This design was run with a modified .lib file in place of the original IHP SG13G2 PDK's. Gate delays, capacitances and power were changed (see the excerpt below), so these are not the results of the original IHP SG13G2. The PDK's .lef, .gds and wire RC files are unchanged.

<file path="src/rtl/envelope_pkg.sv">
// envelope_pkg: shared widths, shifts and types for the envelope detector chain.
package envelope_pkg;
   localparam int DEF_IN_WIDTH      = 18;
   localparam int DEF_OUT_WIDTH     = 18;
   localparam int DEF_ATTACK_SHIFT  = 2;
   localparam int DEF_RELEASE_SHIFT = 8;
   localparam int DEF_HOLD_SAMPLES  = 4096;
   localparam int DEF_DECAY_SHIFT   = 4;
   localparam int DEF_DECIM         = 256;
   typedef logic [DEF_OUT_WIDTH-1:0] level_t;
   typedef enum logic {EMPTY, FULL} out_state_t;
endpackage

</file>
<file path="src/rtl/envelope_follower_peak_hold_decay.sv">
// peak_hold_decay: peak tracker that holds for a fixed sample count, then decays geometrically.
module peak_hold_decay #(
   parameter int XW           = 17,
   parameter int HOLD_SAMPLES = 4096,
   parameter int DECAY_SHIFT  = 4
) (
   input  logic          clk,
   input  logic          rst,
   input  logic          clear,
   input  logic          in_valid,
   input  logic [XW-1:0] x,
   output logic [XW-1:0] peak
);
   localparam int HW = $clog2(HOLD_SAMPLES + 1);
   logic [HW-1:0] hold_cnt;
   logic [XW-1:0] step, decayed;
   // decay always moves by at least one so small peaks still reach zero
   always_comb begin
      step    = (peak >> DECAY_SHIFT) == '0 ? XW'(1) : peak >> DECAY_SHIFT;
      decayed = peak - step;
   end
   always_ff @(posedge clk or negedge rst)
      if (!rst) begin
         peak     <= '0;
         hold_cnt <= '0;
      end else if (clear) begin
         peak     <= '0;
         hold_cnt <= '0;
      end else if (in_valid) begin
         if (x >= peak) begin
            peak     <= x;
            hold_cnt <= HW'(HOLD_SAMPLES);
         end else if (hold_cnt != '0)
            hold_cnt <= hold_cnt - HW'(1);
         else
            peak <= x > decayed ? x : decayed;
      end
endmodule

</file>
<file path="src/rtl/envelope_follower.sv">
// envelope_follower: attack/release smoother plus held peak, decimated to a (level, peak)
// snapshot offered over valid/ready with latest-wins overwrite.
module envelope_follower
   import envelope_pkg::*;
#(
   parameter int IN_WIDTH      = DEF_IN_WIDTH,
   parameter int OUT_WIDTH     = DEF_OUT_WIDTH,
   parameter int ATTACK_SHIFT  = DEF_ATTACK_SHIFT,
   parameter int RELEASE_SHIFT = DEF_RELEASE_SHIFT,
   parameter int HOLD_SAMPLES  = DEF_HOLD_SAMPLES,
   parameter int DECAY_SHIFT   = DEF_DECAY_SHIFT,
   parameter int DECIM         = DEF_DECIM
) (
   input  logic                 clk,
   input  logic                 rst,
   input  logic                 clear,
   input  logic                 in_valid,
   input  logic [IN_WIDTH-1:0]  env_in,
   output logic [OUT_WIDTH-1:0] level_out,
   output logic [OUT_WIDTH-1:0] peak_out,
   output logic                 out_valid,
   input  logic                 out_ready,
   output logic                 overrun
);
   localparam int XW   = IN_WIDTH - 1;
   localparam int FRAC = RELEASE_SHIFT;
   localparam int SW   = XW + FRAC;
   localparam int CW   = $clog2(DECIM);
   logic [XW-1:0]        x, peak;
   logic [SW-1:0]        s_fx, s_nxt;
   logic signed [SW:0]   d, d_sh;
   logic [CW-1:0]        cnt;
   logic                 load, sel;
   logic [OUT_WIDTH-1:0] peak_q;
   out_state_t           state;
   always_comb begin
      x     = env_in[IN_WIDTH-1] ? '0 : env_in[XW-1:0];
      d     = $signed({1'b0, x, {FRAC{1'b0}}}) - $signed({1'b0, s_fx});
      d_sh  = d > 0 ? d >>> ATTACK_SHIFT : d >>> RELEASE_SHIFT;
      s_nxt = SW'($signed({1'b0, s_fx}) + d_sh);
      load  = in_valid && cnt == CW'(DECIM - 1);
   end
   peak_hold_decay #(.XW(XW), .HOLD_SAMPLES(HOLD_SAMPLES), .DECAY_SHIFT(DECAY_SHIFT)) u_peak (
      .clk(clk), .rst(rst), .clear(clear), .in_valid(in_valid), .x(x), .peak(peak)
   );
   // on a load edge the peak register itself holds the post-update value, so the
   // snapshot follows it for one cycle (sel) and is frozen into peak_q at the next edge
   always_ff @(posedge clk or negedge rst)
      if (!rst) begin
         s_fx      <= '0;
         cnt       <= '0;
         level_out <= '0;
         peak_q    <= '0;
         sel       <= 1'b0;
         overrun   <= 1'b0;
         state     <= EMPTY;
      end else if (clear) begin
         s_fx      <= '0;
         cnt       <= '0;
         level_out <= '0;
         peak_q    <= '0;
         sel       <= 1'b0;
         overrun   <= 1'b0;
         state     <= EMPTY;
      end else begin
         if (in_valid) begin
            s_fx <= s_nxt;
            cnt  <= load ? '0 : cnt + CW'(1);
         end
         if (load) begin
            level_out <= OUT_WIDTH'(s_nxt[SW-1:FRAC]);
            sel       <= 1'b1;
            state     <= FULL;
            if (state == FULL && !out_ready) overrun <= 1'b1;
         end else begin
            if (sel) begin
               peak_q <= OUT_WIDTH'(peak);
               sel    <= 1'b0;
            end
            if (state == FULL && out_ready) state <= EMPTY;
         end
      end
   assign out_valid = state == FULL;
   assign peak_out  = sel ? OUT_WIDTH'(peak) : peak_q;
endmodule
</file>
<file path="config.mk">
export PLATFORM = ihp-sg13g2
export DESIGN_NAME = envelope_follower
export DESIGN_NICKNAME = d
export VERILOG_FILES = /design/src/rtl/envelope_pkg.sv /design/src/rtl/envelope_follower_peak_hold_decay.sv /design/src/rtl/envelope_follower.sv
export SDC_FILE = /design/constraint.sdc
export NUM_CORES = 1
export LEC_CHECK = 0
export BUFFER_PORTS_ARGS = -buffer_cell sg13g2_buf_4
export CAP_MARGIN = 15
export CORE_MARGIN = 20
export CORE_UTILIZATION = 25
export CTS_BUF_LIST = sg13g2_buf_8
export CTS_CLUSTER_SIZE = 7
export DETAILED_ROUTE_END_ITERATION = 10
export LIB_FILES = /design/modified/sg13g2_stdcell_typ_1p20V_25C.lib
export PLACE_DENSITY = 0.49
export RECOVER_POWER = 50
export SYNTH_ARGS = -nofsm -noshare
export SYNTH_HDL_FRONTEND = slang
export SYNTH_SLANG_ARGS = --single-unit
</file>
<file path="constraint.sdc">
create_clock -name clk -period 8.8 [get_ports clk]
set_input_delay 1.32 -clock clk [delete_from_list [all_inputs] [get_ports clk]]
set_output_delay 1.32 -clock clk [all_outputs]
set_load 0.05 [all_outputs]
</file>
<file path="ihp-sg13g2_excerpts/config.mk">
# Some lines of ihp-sg13g2/config.mk
# The design's config.mk overrides what is set with ?=.
export DONT_USE_CELLS += \
sg13g2_lgcp_1 \
sg13g2_sighold \
sg13g2_slgcp_1 \
sg13g2_dfrbp_2
export IO_PLACER_V ?= Metal2
export IO_PLACER_H ?= Metal3
export MIN_ROUTING_LAYER    ?= Metal2
export MAX_ROUTING_LAYER    ?= Metal5
</file>
<file path="ihp-sg13g2_excerpts/tech.lef">
# Some lines of ihp-sg13g2/lef/sg13g2_tech.lef
LAYER Metal2
  TYPE ROUTING ;
  DIRECTION VERTICAL ;
  PITCH 0.48 ;
  WIDTH 0.20 ;
END Metal2
LAYER Metal3
  TYPE ROUTING ;
  DIRECTION HORIZONTAL ;
  PITCH 0.42 ;
  WIDTH 0.20 ;
END Metal3
LAYER Metal4
  TYPE ROUTING ;
  DIRECTION VERTICAL ;
  PITCH 0.48 ;
  WIDTH 0.20 ;
END Metal4
LAYER Metal5
  TYPE ROUTING ;
  DIRECTION HORIZONTAL ;
  PITCH 0.42 ;
  WIDTH 0.20 ;
END Metal5
# Some lines of ihp-sg13g2/lef/sg13g2_stdcell.lef
SITE CoreSite
  CLASS CORE ;
  SIZE 0.48 BY 3.78 ;
END CoreSite
</file>
<file path="ihp-sg13g2_excerpts/setRC.tcl">
# Some lines of ihp-sg13g2/setRC.tcl
# kohm/um and pF/um, for estimates until the routed wires are extracted.
set_layer_rc -layer Metal2 -resistance 2.53519E-03 -capacitance 1.69121E-04
set_layer_rc -layer Metal3 -resistance 1.54329E-03 -capacitance 1.82832E-04
set_layer_rc -layer Metal4 -resistance 6.31424E-04 -capacitance 1.66454E-04
set_layer_rc -layer Metal5 -resistance 6.84051E-04 -capacitance 8.57431E-05
set_wire_rc -signal -resistance 2.07259E-03 -capacitance 1.73072E-04
set_wire_rc -clock -resistance 2.48603E-03 -capacitance 1.44812E-04
</file>
<file path="ihp-sg13g2_excerpts/modified/cells.lib">
/* modified .lib (not the original values) */
/* An excerpt, not the whole library; the values are the modified ones that the flow read. It holds,
   for a selection of cell families, the type with the most instances after synthesis (run 1). Some
   cells of the worst setup path after layout (run 1) are included. Some of that path's arcs have
   their delay table, with only the index points near the path's slews and loads. Of an arc's
   conditions, only those that set its delay on the path are kept. The other tables are samples, cut
   to their first index points. Everything else is left out. */
/* /design/modified/sg13g2_stdcell_typ_1p20V_25C.lib (modified) */
library (sg13g2_stdcell_typ_1p20V_25C) {
  delay_model : table_lookup;
  capacitive_load_unit (1,pf);
  leakage_power_unit : "1pW";
  time_unit : "1ns";
  voltage_unit : "1V";
  input_threshold_pct_fall : 50;
  input_threshold_pct_rise : 50;
  nom_voltage : 1.2;
  output_threshold_pct_fall : 50;
  output_threshold_pct_rise : 50;
  slew_lower_threshold_pct_fall : 20;
  slew_lower_threshold_pct_rise : 20;
  slew_upper_threshold_pct_fall : 80;
  slew_upper_threshold_pct_rise : 80;
  power_lut_template (POWER_7x7ds1) {
    variable_1 : input_transition_time;
    variable_2 : total_output_net_capacitance;
  }
  lu_table_template (TIMING_DELAY_7x7ds1) {
    variable_1 : input_net_transition;
    variable_2 : total_output_net_capacitance;
  }
  power_lut_template (passive_POWER_7x1ds1) {
    variable_1 : input_transition_time;
  }
  cell (sg13g2_a21oi_1) {
    area : 9.072;
    cell_leakage_power : 61.8176;
    pin (Y) {
      direction : "output";
      function : "!((A1*A2)+B1)";
    }
    pin (A1) {
      direction : "input";
      capacitance : 0.00409893;
      rise_capacitance : 0.00406085;
      fall_capacitance : 0.00413701;
    }
    pin (A2) {
      direction : "input";
      capacitance : 0.00414731;
      rise_capacitance : 0.00421032;
      fall_capacitance : 0.0040843;
    }
    pin (B1) {
      direction : "input";
      capacitance : 0.00391447;
      rise_capacitance : 0.00401037;
      fall_capacitance : 0.00381859;
    }
  }
  cell (sg13g2_a221oi_1) {
    area : 14.5152;
    pin (Y) {
      direction : "output";
      function : "!((A1*A2)+(B1*B2)+C1)";
      timing () {
        related_pin : "B2";
        timing_sense : negative_unate;
        timing_type : combinational;
        when : "(A1 * !A2 * B1 * !C1)";
        cell_rise (TIMING_DELAY_7x7ds1) {
          index_1 ("0.0186, 0.0966, 0.174, 0.3294");
          index_2 ("0.001, 0.0234, 0.039, 0.0648");
          values ( \
            "0.0944557, 0.270072, 0.390855, 0.590296", \
            "0.119915, 0.297079, 0.418155, 0.618121", \
            "0.13859, 0.32062, 0.441843, 0.641541", \
            "0.167252, 0.36607, 0.489518, 0.689972" \
          );
        }
      }
    }
    pin (A1) {
      direction : "input";
      capacitance : 0.00403451;
      rise_capacitance : 0.0040001;
      fall_capacitance : 0.00406892;
    }
    pin (A2) {
      direction : "input";
      capacitance : 0.00408336;
      rise_capacitance : 0.00414903;
      fall_capacitance : 0.0040177;
    }
    pin (B1) {
      direction : "input";
      capacitance : 0.00397736;
      rise_capacitance : 0.00396605;
      fall_capacitance : 0.00398868;
    }
    pin (B2) {
      direction : "input";
      capacitance : 0.004108;
      rise_capacitance : 0.00419594;
      fall_capacitance : 0.00402008;
    }
    pin (C1) {
      direction : "input";
      capacitance : 0.00388402;
      rise_capacitance : 0.00398938;
      fall_capacitance : 0.00377866;
    }
  }
  cell (sg13g2_and2_1) {
    area : 9.072;
    cell_leakage_power : 86.6943;
    pin (X) {
      direction : "output";
      function : "(A*B)";
    }
    pin (A) {
      direction : "input";
      capacitance : 0.00335618;
      rise_capacitance : 0.00335857;
      fall_capacitance : 0.00335378;
    }
    pin (B) {
      direction : "input";
      capacitance : 0.00334768;
      rise_capacitance : 0.00341814;
      fall_capacitance : 0.00327722;
    }
  }
  cell (sg13g2_and4_1) {
    area : 14.5152;
    pin (X) {
      direction : "output";
      function : "(A*B*C*D)";
      timing () {
        related_pin : "D";
        timing_sense : positive_unate;
        timing_type : combinational;
        cell_fall (TIMING_DELAY_7x7ds1) {
          index_1 ("0.0966, 0.174");
          index_2 ("0.001, 0.0234");
          values ( \
            "0.130434, 0.198515", \
            "0.162289, 0.23201" \
          );
        }
      }
    }
    pin (A) {
      direction : "input";
      capacitance : 0.0031281;
      rise_capacitance : 0.00311045;
      fall_capacitance : 0.00314574;
    }
    pin (B) {
      direction : "input";
      capacitance : 0.00329444;
      rise_capacitance : 0.00333994;
      fall_capacitance : 0.00324893;
    }
    pin (C) {
      direction : "input";
      capacitance : 0.00328837;
      rise_capacitance : 0.00334616;
      fall_capacitance : 0.00323058;
    }
    pin (D) {
      direction : "input";
      capacitance : 0.00329888;
      rise_capacitance : 0.00336913;
      fall_capacitance : 0.00322861;
    }
  }
  cell (sg13g2_buf_1) {
    area : 7.2576;
    cell_leakage_power : 56.2617;
    pin (X) {
      direction : "output";
      function : "A";
      timing () {
        related_pin : "A";
        timing_sense : positive_unate;
        timing_type : combinational;
        cell_rise (TIMING_DELAY_7x7ds1) {
          index_1 ("0.0186, 0.0966, 0.174, 0.3294, 0.6408");
          index_2 ("0.001, 0.0234, 0.039, 0.0648, 0.108");
          values ( \
            "0.0770364, 0.178738, 0.246281, 0.357769, 0.544002", \
            "0.12861, 0.231303, 0.298956, 0.41027, 0.596787", \
            "0.160871, 0.264707, 0.332232, 0.443732, 0.630001", \
            "0.206007, 0.314191, 0.381588, 0.492585, 0.678635", \
            "0.266687, 0.385962, 0.452781, 0.563637, 0.748996" \
          );
        }
      }
    }
    pin (A) {
      direction : "input";
      capacitance : 0.00334982;
      rise_capacitance : 0.00339324;
      fall_capacitance : 0.00330639;
    }
  }
  cell (sg13g2_dfrbpq_1) {
    area : 48.9888;
    cell_leakage_power : 290.994;
    pin (Q) {
      direction : "output";
      function : "IQ";
      timing () {
        related_pin : "CLK";
        timing_sense : non_unate;
        timing_type : rising_edge;
        cell_rise (TIMING_DELAY_7x7ds1) {
          index_1 ("0.0186, 0.0966");
          index_2 ("0.001, 0.0234");
          values ( \
            "0.215711, 0.305747", \
            "0.267559, 0.358389" \
          );
        }
      }
    }
    pin (CLK) {
      direction : "input";
      capacitance : 0.00326822;
      rise_capacitance : 0.00350383;
      fall_capacitance : 0.00299334;
      internal_power () {
        rise_power (passive_POWER_7x1ds1) {
          index_1 ("0.0186, 0.0966");
          values ( \
            "0.0082851, 0.00799537" \
          );
        }
      }
    }
    pin (D) {
      direction : "input";
      capacitance : 0.00167515;
      rise_capacitance : 0.00166325;
      fall_capacitance : 0.00168707;
    }
    pin (RESET_B) {
      direction : "input";
      capacitance : 0.00600226;
      rise_capacitance : 0.00601398;
      fall_capacitance : 0.00599249;
    }
    ff (IQ,IQN) {
      clear : "RESET_B'";
      clocked_on : "CLK";
      next_state : "D";
    }
  }
  cell (sg13g2_inv_1) {
    area : 5.4432;
    cell_leakage_power : 57.3329;
    pin (Y) {
      direction : "output";
      function : "!(A)";
      timing () {
        related_pin : "A";
        timing_sense : negative_unate;
        timing_type : combinational;
        cell_rise (TIMING_DELAY_7x7ds1) {
          index_1 ("0.0186, 0.0966");
          index_2 ("0.001, 0.0234, 0.039");
          values ( \
            "0.0178913, 0.0738603, 0.111479", \
            "0.0346551, 0.11082, 0.149938" \
          );
        }
      }
    }
    pin (A) {
      direction : "input";
      capacitance : 0.00346961;
      rise_capacitance : 0.00353223;
      fall_capacitance : 0.00340701;
    }
  }
  cell (sg13g2_mux2_1) {
    area : 18.144;
    cell_leakage_power : 162.584;
    pin (X) {
      direction : "output";
      function : "(!S*A0)+(S*A1)";
      timing () {
        related_pin : "A0";
        timing_sense : positive_unate;
        timing_type : combinational;
        cell_rise (TIMING_DELAY_7x7ds1) {
          index_1 ("0.0186, 0.0966");
          index_2 ("0.001, 0.0234");
          values ( \
            "0.0660981, 0.125182", \
            "0.0958103, 0.155173" \
          );
        }
      }
    }
    pin (A0) {
      direction : "input";
      capacitance : 0.00394838;
      rise_capacitance : 0.00400867;
      fall_capacitance : 0.00388807;
    }
    pin (A1) {
      direction : "input";
      capacitance : 0.00409615;
      rise_capacitance : 0.0041562;
      fall_capacitance : 0.00403609;
    }
    pin (S) {
      direction : "input";
      capacitance : 0.00717144;
      rise_capacitance : 0.00723716;
      fall_capacitance : 0.00710572;
    }
  }
  cell (sg13g2_nand2_1) {
    area : 7.2576;
    cell_leakage_power : 75.5584;
    pin (Y) {
      direction : "output";
      function : "!(A*B)";
      timing () {
        related_pin : "B";
        timing_sense : negative_unate;
        timing_type : combinational;
        cell_fall (TIMING_DELAY_7x7ds1) {
          index_1 ("0.0186, 0.0966, 0.174");
          index_2 ("0.001, 0.0234, 0.039");
          values ( \
            "0.0445273, 0.162782, 0.243661", \
            "0.0758119, 0.209626, 0.291501", \
            "0.0939434, 0.249376, 0.335283" \
          );
        }
      }
    }
    pin (A) {
      direction : "input";
      capacitance : 0.00392486;
      rise_capacitance : 0.00398159;
      fall_capacitance : 0.00386814;
    }
    pin (B) {
      direction : "input";
      capacitance : 0.00405024;
      rise_capacitance : 0.0042106;
      fall_capacitance : 0.00388987;
    }
  }
  cell (sg13g2_nor2_1) {
    area : 7.2576;
    cell_leakage_power : 50.5833;
    pin (Y) {
      direction : "output";
      function : "!(A+B)";
      internal_power () {
        related_pin : "B";
        rise_power (POWER_7x7ds1) {
          index_1 ("0.0186, 0.0966, 0.174");
          index_2 ("0.001, 0.0234, 0.039");
          values ( \
            "0.0021685, 0.0025741, 0.00257653", \
            "0.00208752, 0.0023282, 0.00236268", \
            "0.00223711, 0.00230673, 0.00232521" \
          );
        }
      }
    }
    pin (A) {
      direction : "input";
      capacitance : 0.00352719;
      rise_capacitance : 0.00349413;
      fall_capacitance : 0.00356025;
    }
    pin (B) {
      direction : "input";
      capacitance : 0.00338611;
      rise_capacitance : 0.00347161;
      fall_capacitance : 0.00330059;
    }
  }
  cell (sg13g2_nor3_2) {
    area : 16.3296;
    pin (Y) {
      direction : "output";
      function : "!(A+B+C)";
      timing () {
        related_pin : "C";
        timing_sense : negative_unate;
        timing_type : combinational;
        cell_fall (TIMING_DELAY_7x7ds1) {
          index_1 ("0.174, 0.3294, 0.6408");
          index_2 ("0.001, 0.0468");
          values ( \
            "0.046232, 0.132767", \
            "0.0575612, 0.176923", \
            "0.0714231, 0.241187" \
          );
        }
      }
    }
    pin (A) {
      direction : "input";
      capacitance : 0.00668124;
      rise_capacitance : 0.00660494;
      fall_capacitance : 0.00675755;
    }
    pin (B) {
      direction : "input";
      capacitance : 0.00667209;
      rise_capacitance : 0.00667017;
      fall_capacitance : 0.00667399;
    }
    pin (C) {
      direction : "input";
      capacitance : 0.00646335;
      rise_capacitance : 0.00666205;
      fall_capacitance : 0.00626463;
    }
  }
  cell (sg13g2_o21ai_1) {
    area : 9.072;
    cell_leakage_power : 106.378;
    pin (Y) {
      direction : "output";
      function : "!((A1+A2)*B1)";
      timing () {
        related_pin : "A1";
        timing_sense : negative_unate;
        timing_type : combinational;
        cell_fall (TIMING_DELAY_7x7ds1) {
          index_1 ("0.0966, 0.174, 0.3294");
          index_2 ("0.001, 0.0234");
          values ( \
            "0.0944437, 0.227756", \
            "0.115953, 0.266124", \
            "0.143796, 0.328368" \
          );
        }
      }
    }
    pin (A1) {
      direction : "input";
      capacitance : 0.00397843;
      rise_capacitance : 0.00408773;
      fall_capacitance : 0.00386913;
    }
    pin (A2) {
      direction : "input";
      capacitance : 0.00394191;
      rise_capacitance : 0.0041625;
      fall_capacitance : 0.00372132;
    }
    pin (B1) {
      direction : "input";
      capacitance : 0.00378736;
      rise_capacitance : 0.00389355;
      fall_capacitance : 0.00368118;
    }
  }
  cell (sg13g2_or2_1) {
    area : 9.072;
    cell_leakage_power : 78.1286;
    pin (X) {
      direction : "output";
      function : "(A+B)";
      timing () {
        related_pin : "A";
        timing_sense : positive_unate;
        timing_type : combinational;
        cell_rise (TIMING_DELAY_7x7ds1) {
          index_1 ("0.3294, 0.6408, 1.263");
          index_2 ("0.0234, 0.039, 0.0648");
          values ( \
            "0.345464, 0.413077, 0.525123", \
            "0.42997, 0.496721, 0.607328", \
            "0.546271, 0.614105, 0.724583" \
          );
        }
      }
    }
    pin (A) {
      direction : "input";
      capacitance : 0.00244406;
      rise_capacitance : 0.00243471;
      fall_capacitance : 0.00245341;
    }
    pin (B) {
      direction : "input";
      capacitance : 0.00227415;
      rise_capacitance : 0.00232547;
      fall_capacitance : 0.00222282;
    }
  }
  cell (sg13g2_tielo) {
    area : 7.2576;
    cell_leakage_power : 59.005;
    pin (L_LO) {
      direction : "output";
      function : "0";
    }
  }
  cell (sg13g2_xnor2_1) {
    area : 14.5152;
    cell_leakage_power : 128.546;
    pin (Y) {
      direction : "output";
      function : "!(A^B)";
      internal_power () {
        related_pin : "B";
        rise_power (POWER_7x7ds1) {
          index_1 ("0.0186, 0.0966");
          index_2 ("0.001, 0.0234, 0.039");
          values ( \
            "0.00994333, 0.009902, 0.00967641", \
            "0.00952184, 0.0097189, 0.00967101" \
          );
        }
      }
    }
    pin (A) {
      direction : "input";
      capacitance : 0.00657749;
      rise_capacitance : 0.00661633;
      fall_capacitance : 0.00653866;
    }
    pin (B) {
      direction : "input";
      capacitance : 0.00595332;
      rise_capacitance : 0.00597824;
      fall_capacitance : 0.0059284;
    }
  }
  cell (sg13g2_xor2_1) {
    area : 14.5152;
    pin (X) {
      direction : "output";
      function : "(A^B)";
      timing () {
        related_pin : "A";
        timing_sense : positive_unate;
        timing_type : combinational;
        when : "!B";
        cell_rise (TIMING_DELAY_7x7ds1) {
          index_1 ("0.3294, 0.6408, 1.263");
          index_2 ("0.001, 0.0234");
          values ( \
            "0.258908, 0.459194", \
            "0.338682, 0.541571", \
            "0.446125, 0.657958" \
          );
        }
      }
    }
    pin (A) {
      direction : "input";
      capacitance : 0.00672197;
      rise_capacitance : 0.00680197;
      fall_capacitance : 0.00664195;
    }
    pin (B) {
      direction : "input";
      capacitance : 0.00600866;
      rise_capacitance : 0.00610362;
      fall_capacitance : 0.00591371;
    }
  }
}
</file>
(results with the modified .lib)
# Yosys cells after proc, flatten, opt, wreduce, memory -nomap -nowiden

Index checks and enable logic that the tools add are counted.

Register bits: 102
Output and inout bits: 38
Word-level logic and storage cells: 64

Add/subtract/negate cells: 5
$lt $le $gt $ge: 3
Equal/unequal tests: 3
Multiplexer cells: 30
Reduce and logical (&&, ||, !) cells: 14

Operator list:

| kind                                                                             | count |
|---|---|
| 17-bit 2-to-1 mux                                                                | 6 |
| 18-bit 2-to-1 mux                                                                | 5 |
| 13-bit 2-to-1 mux                                                                | 5 |
| 25-bit 2-to-1 mux                                                                | 2 |
| 26-bit by 1-bit greater-than comparator with 1-bit output, second input constant | 1 |
| 25-bit by 25-bit subtractor with 26-bit output                                   | 1 |
| 25-bit by 24-bit adder with 25-bit output                                        | 1 |
| 8-bit 2-to-1 mux                                                                 | 3 |
| 23-bit 2-to-1 mux                                                                | 1 |
| 17-bit >= comparator                                                             | 1 |
| 17-bit greater-than comparator                                                   | 1 |
| 17-bit logical NOT                                                               | 1 |
| 17-bit subtractor                                                                | 1 |
| 13-bit nonzero test                                                              | 1 |
| 13-bit by 1-bit subtractor with 13-bit output, second input constant             | 1 |
| 8-bit by 1-bit adder with 8-bit output, second input constant                    | 1 |
| 8-bit equality test, second input constant                                       | 1 |
| 1-bit 2-to-1 mux                                                                 | 8 |
| 2-bit AND reduction                                                              | 3 |
| 2-bit nonzero test                                                               | 3 |
| 3-bit nonzero test                                                               | 2 |
| 1-bit logical AND                                                                | 3 |
| 3-bit by 2-bit != test with 1-bit output, second input constant                  | 1 |
| 2-bit != test, second input constant                                             | 1 |
| 1-bit logical NOT                                                                | 1 |

# Logic depth before layout (Yosys ltp)

Gate-level depths: netlist (run 1).

Depth in word-level cells: 9
Gate-level depth with buffers: 32
Depth with buffers taken out: 25

# Modules after synthesis

Synthesis (run 1) repeated with hierarchy kept, for this count alone.

Cells, all modules: 1,641
Area, all modules: 19,966.1 µm²

By module, submodules not included:

| module            | instances | cells each | area an instance (µm²) |
|---|---|---|---|
| envelope_follower | 1         | 1,007      | 12,689.0 |
| peak_hold_decay   | 1         | 634        | 7,277.1 |

# Worst setup path before layout (run 1)

Ideal clock, no wire load.

Kind: input to register
Start point: in env_in[1]
End point: reg s_fx[23]
Library setup time: 0.166 ns
Data arrival time: 6.232 ns
Required time: 8.634 ns
Path slack: 2.402 ns
Stages: 32
Path buffers: 8
Cell sequence: buf_8 xnor2_1 a22oi_1 or3_1 buf_4 a21o_1 a221oi_1 buf_4 o21ai_1 buf_4 or2_1 buf_1 a21o_2 buf_8 mux2_2 or2_1 buf_2 nand4_1 nand4_1 o21ai_1 a221oi_1 o21ai_1 a21o_1 buf_4 a221oi_1 nor3_2 o21ai_1 nand2_2 a221oi_1 nand2_1 a221oi_1 mux2_1

Longest elaborated chain between the ends: 7

Ends and longest elaborated chain:

| item                                                      | line                    | RTL |
|---|---|---|
| start: declaration                                        | envelope_follower.sv:18 | `input logic [IN_WIDTH-1:0] env_in,` |
| 17-bit 2-to-1 mux (*)                                     | envelope_follower.sv:37 | `x = env_in[IN_WIDTH-1] ? '0 : env_in[XW-1:0];` |
| 25-bit by 25-bit subtractor with 26-bit output (*)        | envelope_follower.sv:38 | `d = $signed({1'b0, x, {FRAC{1'b0}}}) - $signed({1'b0, s_fx});` |
| 26-bit by 1-bit greater-than comparator with 1-bit output | envelope_follower.sv:39 | `d_sh = d > 0 ? d >>> ATTACK_SHIFT : d >>> RELEASE_SHIFT;` |
| 23-bit 2-to-1 mux                                         | envelope_follower.sv:39 |  |
| 25-bit by 24-bit adder with 25-bit output (*)             | envelope_follower.sv:40 | `s_nxt = SW'($signed({1'b0, s_fx}) + d_sh);` |
| 25-bit 2-to-1 mux (*)                                     | envelope_follower.sv:66 | `if (in_valid) begin` |
| 25-bit 2-to-1 mux (*)                                     | envelope_follower.sv:57 | `end else if (clear) begin` |
| end signal: assignment                                    | envelope_follower.sv:67 | `s_fx <= s_nxt;` |
| end: declaration                                          | envelope_follower.sv:30 | `logic [SW-1:0] s_fx, s_nxt;` |

Mark *: on every way between the ends. The rest lies on a longest branch, timed or not. The select of a mux whose other input is x is not followed.
A chain may end at the register's enable or synchronous reset.

# Final worst setup path (run 1)

Start point: in env_in[17]
End point: reg level_out[14]

Longest elaborated chain between the ends: 7

Ends and longest elaborated chain:

| item                                                      | line                    | RTL |
|---|---|---|
| 17-bit 2-to-1 mux (*)                                     | envelope_follower.sv:37 |  |
| 25-bit by 25-bit subtractor with 26-bit output (*)        | envelope_follower.sv:38 |  |
| 26-bit by 1-bit greater-than comparator with 1-bit output | envelope_follower.sv:39 |  |
| 23-bit 2-to-1 mux (*)                                     | envelope_follower.sv:39 |  |
| 25-bit by 24-bit adder with 25-bit output (*)             | envelope_follower.sv:40 |  |
| 18-bit 2-to-1 mux (*)                                     | envelope_follower.sv:70 | `if (load) begin` |
| 18-bit 2-to-1 mux (*)                                     | envelope_follower.sv:57 |  |
| end signal: assignment                                    | envelope_follower.sv:71 | `level_out <= OUT_WIDTH'(s_nxt[SW-1:FRAC]);` |
| end: declaration                                          | envelope_follower.sv:19 | `output logic [OUT_WIDTH-1:0] level_out,` |

Marks and branches as above.

# Cells and area after synthesis (run 1), for the excerpt's cell types

Cells by type:

| library cell     | count | area of all instances (µm²) |
|---|---|---|
| nor2_1           | 177   | 1,284.6 |
| nand2_1          | 137   | 994.3 |
| o21ai_1          | 130   | 1,179.4 |
| dfrbpq_1         | 101   | 4,947.9 |
| xnor2_1          | 92    | 1,335.4 |
| a21oi_1          | 82    | 743.9 |
| inv_1            | 61    | 332.0 |
| buf_1            | 54    | 391.9 |
| mux2_1           | 44    | 798.3 |
| a221oi_1         | 39    | 566.1 |
| and2_1           | 31    | 281.2 |
| xor2_1           | 25    | 362.9 |
| or2_1            | 17    | 154.2 |
| and4_1           | 7     | 101.6 |
| nor3_2           | 1     | 16.3 |
| tielo            | 1     | 7.3 |
| other types (22) | 370   | 4,003.6 |
| total            | 1,369 | 17,500.9 |

# Cell delays on the worst setup path of the routed design (run 1)

With extracted wires. A load is pins plus wire; the timer also models wire resistance, so a delay can differ from the table's value at that load.

Kind: input to register
Input arrival: 1.3200 ns

Arcs:

| library cell     | timing arc | transitions  | wire delay to the input (ns) | slew at the input (ns) | fanout | load (pF) | arc delay (ns) |
|---|---|---|---|---|---|---|---|
| buf_4            | A -> X     | rise -> rise | 0.0003                       | 0.0005                 | 7      | 0.0376    | 0.1408 |
| buf_1            | A -> X     | rise -> rise | 0.0008                       | 0.0803                 | 7      | 0.0380    | 0.2830 |
| buf_1            | A -> X     | rise -> rise | 0.0012                       | 0.2484                 | 8      | 0.0447    | 0.3802 |
| buf_1            | A -> X     | rise -> rise | 0.0007                       | 0.2908                 | 4      | 0.0185    | 0.2783 |
| nand2b_1         | A_N -> Y   | rise -> rise | 0.0000                       | 0.1345                 | 2      | 0.0084    | 0.1494 |
| nand2_1          | B -> Y     | rise -> fall | 0.0000                       | 0.0648                 | 2      | 0.0090    | 0.1083 |
| and4_1           | D -> X     | fall -> fall | 0.0001                       | 0.1267                 | 2      | 0.0126    | 0.1784 |
| buf_1            | A -> X     | fall -> fall | 0.0002                       | 0.0619                 | 8      | 0.0424    | 0.2620 |
| a21o_1           | A1 -> X    | fall -> fall | 0.0005                       | 0.2108                 | 1      | 0.0058    | 0.1436 |
| a221oi_1         | C1 -> Y    | fall -> rise | 0.0000                       | 0.0331                 | 6      | 0.0376    | 0.2964 |
| or2_1            | A -> X     | rise -> rise | 0.0010                       | 0.4596                 | 7      | 0.0397    | 0.4508 |
| buf_1            | A -> X     | rise -> rise | 0.0006                       | 0.2617                 | 8      | 0.0406    | 0.3667 |
| [... 5 more ...] | -          | -            | -                            | -                      | -      | -         | - |
| o21ai_1          | A1 -> Y    | rise -> fall | 0.0003                       | 0.1796                 | 4      | 0.0198    | 0.2441 |
| a221oi_1         | C1 -> Y    | fall -> rise | 0.0002                       | 0.1889                 | 3      | 0.0136    | 0.1907 |
| o21ai_1          | A1 -> Y    | rise -> fall | 0.0001                       | 0.2037                 | 1      | 0.0045    | 0.1460 |
| a21o_1           | A1 -> X    | fall -> fall | 0.0000                       | 0.0854                 | 6      | 0.0379    | 0.1888 |
| a221oi_1         | B2 -> Y    | fall -> rise | 0.0009                       | 0.1125                 | 2      | 0.0156    | 0.2401 |
| nor3_2           | C -> Y     | rise -> fall | 0.0004                       | 0.2250                 | 4      | 0.0198    | 0.0897 |
| o21ai_1          | A1 -> Y    | fall -> rise | 0.0002                       | 0.0676                 | 2      | 0.0147    | 0.2345 |
| nand2_2          | A -> Y     | rise -> fall | 0.0002                       | 0.2280                 | 4      | 0.0196    | 0.1658 |
| a221oi_1         | B2 -> Y    | fall -> rise | 0.0002                       | 0.1283                 | 4      | 0.0270    | 0.3342 |
| xor2_1           | A -> X     | rise -> rise | 0.0004                       | 0.3424                 | 1      | 0.0065    | 0.3117 |
| nand2_1          | B -> Y     | rise -> fall | 0.0001                       | 0.1670                 | 1      | 0.0052    | 0.1212 |
| a21oi_1          | A2 -> Y    | fall -> rise | 0.0000                       | 0.1052                 | 1      | 0.0022    | 0.0811 |

Data arrival time: 7.6839 ns
Required time: 9.0950 ns
Path slack: 1.4111 ns

(results with the modified .lib)
==> out/qor.csv, run 1 <==
metric,value,unit
status,"finished, violations left",
failed_checks,max-fanout violations,
setup_violations,0,
core,68900,sq um
final_nets,1473,
antenna_cells,0,
rsz0062_at_grt,false,
cp_max_fo,8,
synth_largest_area_cell,dfrbpq_1,
clk_pin_slew,0.06,ns
fmax,0.135,GHz
hp-class,reg -> reg,
critPathLaunchType,input port,
crit_top_cell,buf_1,
regArea,4950,sq um
layout-drive-gt1-share,0.0487,
period_share,0.840,
fp.dieW,305,um
max_stage_delay,0.45,ns
period_minus_slack,7.39,ns
area_growth,5.08,%
num_io_pins,61,
clockRootBuffer,buf_8,
ys.flop_type,dfrbpq_1,
track_usage,0.0602,
fin_tns_setup,0,ns
die_area,92800,sq um
peakVddDrop,3.17,mV
synthTopCellsByArea,"dfrbpq_1 (28%), xnor2_1 (7.6%), nor2_1 (7.3%)",
num_rows,69,
fin_skew,0.0152,ns
drtAntennaViolNets,0,
fanout_violations,1,
synth_cell_types,38,
tightestPinTransition,0.556,ns
clock-sinks,101,
end_kind,register,
port_buffers,59,
postCtsSetupBuffers,0,
fill_cells,4799,
grt_max_degree,17,
maxSlewHeadroom,0.778,
hold_viol,0,
gp_congestion,0.475,
htreeDepth,4,
drt_iter0_markers,455,
multi_input_area,11200,sq um
slew_violations,0,
firstDrtPassIters,6,
syn_avg_cell_area,12.8,sq um
cp.arrival,7.68,ns
clockBufferDepth,2,
leakagePower,3190,nW
first_global_vias,9673,
nWellTaps,0,
die_h,305,um
gr-total-overflow,0,
cp.required,9.10,ns
synth_cells,1369,
cts_tree,built,
synth_common_cells,"nor2_1 (177), nand2_1 (137), o21ai_1 (130), dfrbpq_1 (101), xnor2_1 (92)",
syn_area,17500,sq um
max_cap_violations,0,
wire_per_inst,29.3,um
drc_errors,0,
yosysMostFrequentCell,nor2_1,
totalWireLength,42800,um
vias,9589,
yosys_warnings,1,
slowest_stage,or2_1,
criticalPathCategory,in -> reg,
cts_buffers,17,
utilization,0.267,
synth_fp_nets,1392,
cts_resized,0,
synth_seq_area_share,0.283,
dp_hpwl,35000,um
antenna_found_initial,0,
pwr_density_cell,183,nW/um^2
synth_top_cell_area_share,0.283,
postCtsHoldBufs,0,
clock_latency,0.48,ns
ys_seq_elements,101,
avgViaCountPerCell,6.57,
grt_pass1_wl,65800,um
start_util,0.254,
==> layout by cell type, fill, tap and decap left out, types with 3 or more instances in the layout <==
| master | Yosys | layout |
|---|---|---|
| nand3b_1 | 10 | 10 |
| nor4_2 | 4 | 4 |
| xnor2_1 | 92 | 92 |
| a21o_1 | 30 | 30 |
| or3_1 | 7 | 7 |
| buf_1 | 54 | 119 |
| buf_8 | 9 | 17 |
| and3_1 | 9 | 9 |
| nor2_1 | 177 | 177 |
| nor4_1 | 19 | 19 |
| and4_1 | 7 | 7 |
| a221oi_1 | 39 | 39 |
| o21ai_1 | 130 | 130 |
| a21oi_1 | 82 | 82 |
| nand4_1 | 18 | 18 |
| nor2b_2 | 5 | 5 |
| dfrbpq_1 | 101 | 101 |
| and2_1 | 31 | 31 |
| nor3_1 | 61 | 61 |
| or2_1 | 17 | 17 |
| xor2_1 | 25 | 25 |
| a22oi_1 | 21 | 21 |
| nand2_2 | 3 | 3 |
| nand2b_1 | 49 | 49 |
| inv_1 | 61 | 72 |
| nand3_1 | 34 | 34 |
| buf_4 | 15 | 36 |
| or4_1 | 5 | 5 |
| mux2_1 | 44 | 44 |
| nand2_1 | 137 | 137 |
| nor2b_1 | 51 | 51 |
==> metal layers <==
| layer | GRT usage | wire length, um | part of all wire | up-vias |
|---|---|---|---|---|
| Metal1 | - | - | - | 4931 |
| Metal3 | 0.106 | 20800 | 0.49 | 190 |
| Metal4 | 0.000504 | 1070 | 0.025 | 0 |
| Metal5 | 0 | 0 | 0 | - |
| Metal2 | 0.137 | 21000 | 0.49 | 4468 |
==> critical path, delay by kind of cell <==
family | cells | cell delay [ns]
XOR/XNOR | 1 | 0.31
AND/OR/NAND/NOR | 12 | 2.24
AO/OA/AOI/OAI | 10 | 2.09
buffers and inverters | 6 | 1.71
==> flip-flops by register name (all words and copies together), names as in the netlist <==
signal and flops:
u_peak.peak 17, s_fx 25, sel 1, level_out 17, cnt 8, peak_q 18, u_peak.hold_cnt 13, out_valid 1
overrun 1
==> kinds of logic after synthesis <==
family,after synthesis,synth area share
buf+inv,155,0.0741
xor+xnor,117,0.0970
other cells,1,0.000415
mux,45,0.0468
flops,101,0.283
simple gates,646,0.320
compound gates,304,0.179
==> area by class of cell <==
| type | count | share of cell area |
|---|---|---|
| Multi-Input combinational cell | 1112 | 0.612 |
| Sequential cell | 101 | 0.269 |
| Timing Repair Buffer | 155 | 0.0754 |
| Clock buffer | 17 | 0.0218 |
| Inverter | 62 | 0.0184 |
| Clock inverter | 11 | 0.00326 |
| Tie cell | 1 | 0.000395 |
==> power by group <==
| part | internal (mW) | switching, mW |
|---|---|---|
| registers | 0.552 | 0.0866 |
| clock network | 0.138 | 0.153 |
| logic | 0.920 | 1.51 |
==> stage by stage <==
stage	area (sq um)	power (mW)	worst slack (ns)	cells	hold WS [ns]
floorplan	17500	2.61	2.40	1369	0.352
detailed placement	18100	3.05	0.982	1431	0.365
global placement	18100	3.04	1.13	1431	0.365
finish	18400	3.36	1.41	1459	0.378
CTS	18600	3.36	1.53	1459	0.389
global route	18400	3.63	0.873	1459	0.411
==> path summary, 6_finish.rpt <==
check                                    start                        endpoint  slack [ns]  cells after the start
max                                 env_in[17]       level_out[14]$_DFFE_PN0P_        1.41                     29
min                        overrun$_DFFE_PN0P_             overrun$_DFFE_PN0P_        0.38                      2
max reg2reg                s_fx[9]$_DFFE_PN0P_       level_out[14]$_DFFE_PN0P_        2.17                     26
min reg2reg                overrun$_DFFE_PN0P_             overrun$_DFFE_PN0P_        0.38                      2
max in group asynchronous                  rst  u_peak.hold_cnt[3]$_DFFE_PN0P_        5.99                      4
min in group asynchronous                  rst       level_out[16]$_DFFE_PN0P_        1.31                      1
(Power assumes the default switching activity.)
==> run 2, diff against run 1 <==
- PLACE_DENSITY: 0.49 -> 0.5
- clock period: 8.8 -> 5.95 ns (I/O delays scaled with it)
(results with the modified .lib)
==> out/qor.csv, run 2 (synthesized netlist as in run 1, its figures left out) <==
metric,value,unit,change
gp_congestion,0.488,,+2.8%
critPathLaunch,env_in[1],,
fanout_violations,1,,unchanged
instances_no_fill,1673,,+15%
largest_register_ffs,25,,unchanged
port_buffers,59,,unchanged
setup_violations,0,,unchanged
vias,10281,,+7.2%
maxSlewHeadroom,0.789,,+0.0103
grt_max_degree,17,,unchanged
timing.rr.start,s_fx[1]$_DFFE_PN0P_,,
layout_setup_ws,0.0734,ns,-1.34 ns
max_cap_violations,0,,unchanged
layout-drive-gt1-share,0.0723,,+0.0237
clockBufferDepth,2,,unchanged
fin_skew,0.0112,ns,-0.00409 ns
area_growth,16.0,%,
min_to,overrun$_DFFE_PN0P_,,
cts_buffers,17,,unchanged
dp_slack,-0.417,ns,-1.40 ns
hold_viol,0,,unchanged
track_usage,0.0640,,+0.00378
peakVddDrop,5.79,mV,+83%
wire_per_inst,27.1,um,-7.6%
die_area,92800,sq um,unchanged
num_rows,69,,unchanged
drtAntennaViolNets,0,,unchanged
drc_errors,0,,unchanged
hp-class,reg -> reg,,
gr-total-overflow,0,,unchanged
slowest_stage,or4_1,,
rsz0062_at_grt,true,,
clk_pin_slew,0.07,ns,about the same
status,"finished, violations left",,
grt_pass1_wl,69900,um,+6.3%
antenna_cells,0,,unchanged
totalWireLength,45400,um,+6.0%
core,68900,sq um,unchanged
antenna_found_initial,0,,unchanged
cp.arrival,6.18,ns,-1.50 ns
drt_iter0_markers,474,,+4.2%
clockRootBuffer,buf_8,,
max_stage_delay,0.48,ns,+0.03 ns
leakagePower,3050,nW,-4.5%
first_global_vias,10333,,+6.8%
utilization,0.295,,+0.0278
htreeDepth,4,,unchanged
avgViaCountPerCell,6.15,,-6.5%
reg2regPathDepth,26,,unchanged
pwr_density_cell,261,nW/um^2,+43%
fp.dieW,305,um,unchanged
dp_hpwl,37000,um,+5.8%
nWellTaps,0,,unchanged
cts_tree,built,,
period_share,0.988,,
num_io_pins,61,,unchanged
r2r_end,level_out[15]$_DFFE_PN0P_,,
path_buf_inv,2,,-4
final_nets,1687,,+15%
final_cell_mix,"buf_1 (305), nor2_1 (174), nand2_1 (137)",,
tightestPinTransition,0.530,ns,-0.0259 ns
slew_violations,0,,unchanged
start_util,0.254,,unchanged
placed_cells,1607,,+12%
top_regs,"s_fx: 25 flops, peak_q: 18 flops",,
worstHoldStart,overrun$_DFFE_PN0P_,,
criticalPathCategory,in -> reg,,
largest_register,s_fx,,
cp.required,6.25,ns,-2.85 ns
fmax,0.170,GHz,
end_kind,register,,
critPathLaunchType,input port,,
whs_path_depth,2,,unchanged
die_h,305,um,unchanged
final_common_cell,buf_1,,
period_minus_slack,5.88,ns,
clock-sinks,101,,unchanged
firstDrtPassIters,4,,-2
failed_checks,max-fanout violations,,
crit_top_cell,o21ai_1,,
reg2reg_slack,0.14,ns,-2.03 ns
cp_top_family,compound AO/OA/AOI/OAI gates,,
clock_latency,0.47,ns,about the same
cp_max_fo,6,,-2
-- run 2: worst reg2reg max path, stage by stage, from the launching register on --
cell and delay (ns):
dfrbpq_2 0.31, or4_1 0.44, nor2_2 0.13, a22oi_1 0.12
a21o_1 0.15, a221oi_1 0.28, o21ai_1 0.35, or4_1 0.48
a22oi_1 0.13, o21ai_1 0.20, o21ai_1 0.22, a21o_2 0.16
nand4_1 0.20, nand4_1 0.18, o21ai_1 0.23, a221oi_1 0.21
o21ai_1 0.14, a21o_2 0.18, a221oi_1 0.21, nor3_2 0.09
o21ai_1 0.25, nand2_2 0.15, a221oi_1 0.32, buf_1 0.26
a21oi_2 0.08, mux2_1 0.13, a21oi_2 0.05
-- run 2: timing repair --
action / 4_1_cts / 5_1_grt
setup buffers: 0 / 39
gates resized for setup: 0 / 44
hold buffers: 0 / 0
endpoints found under the setup margin: 0 / 30
endpoints found under the hold margin: 0 / 0
-- run 2: per-layer routing --
layer | vias to the layer above | wire length [um] | track usage
Metal1 | 5366 | - | -
Metal2 | 4713 | 22700 | 0.149
Metal3 | 198 | 21400 | 0.110
Metal4 | 4 | 1210 | 0.00119
Metal5 | - | 23 | 0
-- run 2: cell type report --
cell class | instances | area (sq um)
Clock buffer | 17 | 401
Clock inverter | 11 | 59.9
Fill cell | 4836 | 48600
Inverter | 62 | 347
Multi-Input combinational cell | 1112 | 11300
Sequential cell | 101 | 4960
Tie cell | 1 | 7.26
Timing Repair Buffer | 369 | 3240
-- run 2: worst max-delay path by stage --
stage / cells past startpoint / to
after floorplan: 32 / s_fx[23]$_DFFE_PN0P_
after global placement: 28 / level_out[14]$_DFFE_PN0P_
after detailed placement: 27 / level_out[13]$_DFFE_PN0P_
after CTS: 25 / level_out[14]$_DFFE_PN0P_
after global routing: 27 / level_out[15]$_DFFE_PN0P_
final: 27 / level_out[15]$_DFFE_PN0P_
-- run 2: report_power, final --
part	total (mW)	internal [mW]	switching, mW
registers	0.937	0.820	0.117
logic	3.93	1.57	2.36
clock network	0.433	0.204	0.227
total	5.30	2.59	2.70
-- run 2: through the flow --
stage	TNS (ns)	total power, mW	area (sq um)	hold slack, ns
finish	0	5.30	20300	0.384
floorplan	0	3.86	17500	0.352
global route	-1.37	5.75	20300	0.412
detailed placement	-4.36	4.72	19500	0.375
CTS	0	5.18	19900	0.401
global placement	-1.82	4.69	19500	0.363
==> run 3, diff against run 2 <==
- REMOVE_ABC_BUFFERS: default -> 1
(results with the modified .lib)
==> out/qor.csv, run 3 (synthesized netlist as in run 1, its figures left out) <==
metric,value,unit,change
status,"finished, violations left",,
failed_checks,max-fanout violations,,
hp-class,reg -> reg,,
drt_iter0_markers,486,,+2.5%
layout-drive-gt1-share,0.0734,,+0.00106
fin_skew,0.0217,ns,+0.0105 ns
area_growth,16.2,%,
clockRootBuffer,buf_8,,
num_rows,69,,unchanged
core,68900,sq um,unchanged
maxSlewHeadroom,0.799,,+0.0103
multi_input_area,11300,sq um,+0.34%
dp_hpwl,37000,um,+0.17%
max_stage_delay,0.46,ns,-0.02 ns
largest_register_ffs,25,,unchanged
cts_buffers,17,,unchanged
slew_violations,0,,unchanged
crit_top_cell,buf_1,,
grt_max_degree,17,,unchanged
slowest_stage,or4_1,,
tightestPinTransition,0.504,ns,-0.0259 ns
reg2regPathDepth,31,,+19%
r2r_end,s_fx[7]$_DFFE_PN0P_,,
vias,10393,,+1.1%
top_regs,"s_fx: 25 flops, peak_q: 18 flops",,
hold_viol,0,,unchanged
max_cap_violations,0,,unchanged
grt_pass1_wl,69700,um,-0.27%
period_minus_slack,5.89,ns,+0.0157 ns
critPathLaunchType,input port,,
antenna_found_initial,0,,unchanged
start_util,0.254,,unchanged
min_to,overrun$_DFFE_PN0P_,,
die_area,92800,sq um,unchanged
setup_violations,0,,unchanged
clockBufferDepth,2,,unchanged
regArea,4960,sq um,about the same
clk_pin_slew,0.07,ns,about the same
first_global_vias,10378,,+0.44%
final_nets,1690,,+0.18%
num_io_pins,61,,unchanged
drtAntennaViolNets,0,,unchanged
metal2_length,23600,um,+3.7%
antenna_cells,0,,unchanged
track_usage,0.0635,,-0.000457
route.metal4.wl,1270,um,+5.1%
cp.required,6.24,ns,about the same
leakagePower,3050,nW,about the same
whs_path_depth,2,,unchanged
wl_metal3,21100,um,-1.4%
cts_tree,built,,
htreeDepth,4,,unchanged
fmax,0.170,GHz,-0.27%
drc_errors,0,,unchanged
cp.arrival,6.19,ns,about the same
timing.rr.start,s_fx[1]$_DFFE_PN0P_,,
worstHoldStart,overrun$_DFFE_PN0P_,,
final_cell_mix,"buf_1 (310), nor2_1 (173), nand2_1 (135)",,
hold_slack,0.377,ns,-0.00732 ns
period_share,0.990,,+0.00263
peakVddDrop,9.68,mV,+67%
gr-total-overflow,0,,unchanged
fp.dieW,305,um,unchanged
gp_congestion,0.469,,-3.8%
nWellTaps,0,,unchanged
reg2reg_slack,0.17,ns,+0.03 ns
cp_max_fo,7,,+1
totalWireLength,46000,um,+1.4%
largest_register,s_fx,,
pwr_density_cell,263,nW/um^2,+0.86%
firstDrtPassIters,5,,+1
end_kind,register,,
clock-sinks,101,,unchanged
fill_cells,4819,,-0.35%
final_common_cell,buf_1,,
fin_tns_setup,0,ns,unchanged
wire_per_inst,27.4,um,+1.2%
avgViaCountPerCell,6.20,,+0.91%
port_buffers,59,,unchanged
clock_latency,0.47,ns,about the same
rsz0062_at_grt,true,,
postCtsHoldBufs,0,,unchanged
fanout_violations,1,,unchanged
die_h,305,um,unchanged
criticalPathCategory,in -> reg,,
## run 3: cell types whose count changed in the layout (fill, tap and decap cells not counted), sizes merged
cell,before,now
buf,385,389
dlygate4sd2,1,0
## run 3: how the worst max path moves through the flow
stage	from	end	slack, ns
3_3_place_gp	env_in[17]	level_out[14]$_DFFE_PN0P_	-0.32
3_5_place_dp	env_in[17]	level_out[14]$_DFFE_PN0P_	-0.45
2_1_floorplan	env_in[17]	level_out[14]$_DFFE_PN0P_	-0.05
5_1_grt	s_fx[1]$_DFFE_PN0P_	s_fx[7]$_DFFE_PN0P_	-0.25
6_report	env_in[1]	s_fx[7]$_DFFE_PN0P_	0.06
4_1_cts	env_in[17]	level_out[14]$_DFFE_PN0P_	0.03
## run 3: timing repair
item	CTS	global route
setup buffers	0	41
gates resized for setup	0	49
endpoints found under the setup margin	0	32
## run 3: worst max-delay path, delay by kind of cell
kind | cells | cell delay (ns)
compound gates | 8 | 1.54
buf+inv | 16 | 2.10
xor+xnor | 2 | 0.41
simple gates | 6 | 1.22
## run 3: area by class of cell
type | instances | area share
Multi-Input combinational cell | 1112 | 0.557
Sequential cell | 101 | 0.244
Timing Repair Buffer | 372 | 0.159
Clock buffer | 17 | 0.0197
Inverter | 62 | 0.0168
Clock inverter | 11 | 0.00294
Tie cell | 1 | 0.000357
## run 3: layer usage
metal / share of wire / GRT usage / up-vias
Metal1: - / - / 5367
Metal2: 0.51 / 0.150 / 4789
Metal3: 0.46 / 0.108 / 234
Metal4: 0.028 / 0 / 3
Metal5: 0.00085 / 0 / -
## run 3: stage by stage
stage,cells,instance area [sq um],utilization,power [mW],setup WS (ns)
after CTS,1635,20000,0.290,5.17,0.0266
after global routing,1676,20300,0.295,5.79,-0.253
after detailed placement,1607,19500,0.283,4.70,-0.448
final,1676,20300,0.295,5.35,0.0577
after floorplan,1276,16500,-,3.74,-0.0547
after global placement,1607,19500,0.283,4.67,-0.321
## run 3: power breakdown
part / switching [mW] / internal [mW]
sequential: 0.121 / 0.819
combinational: 2.36 / 1.61
clock: 0.240 / 0.203
total: 2.72 / 2.63
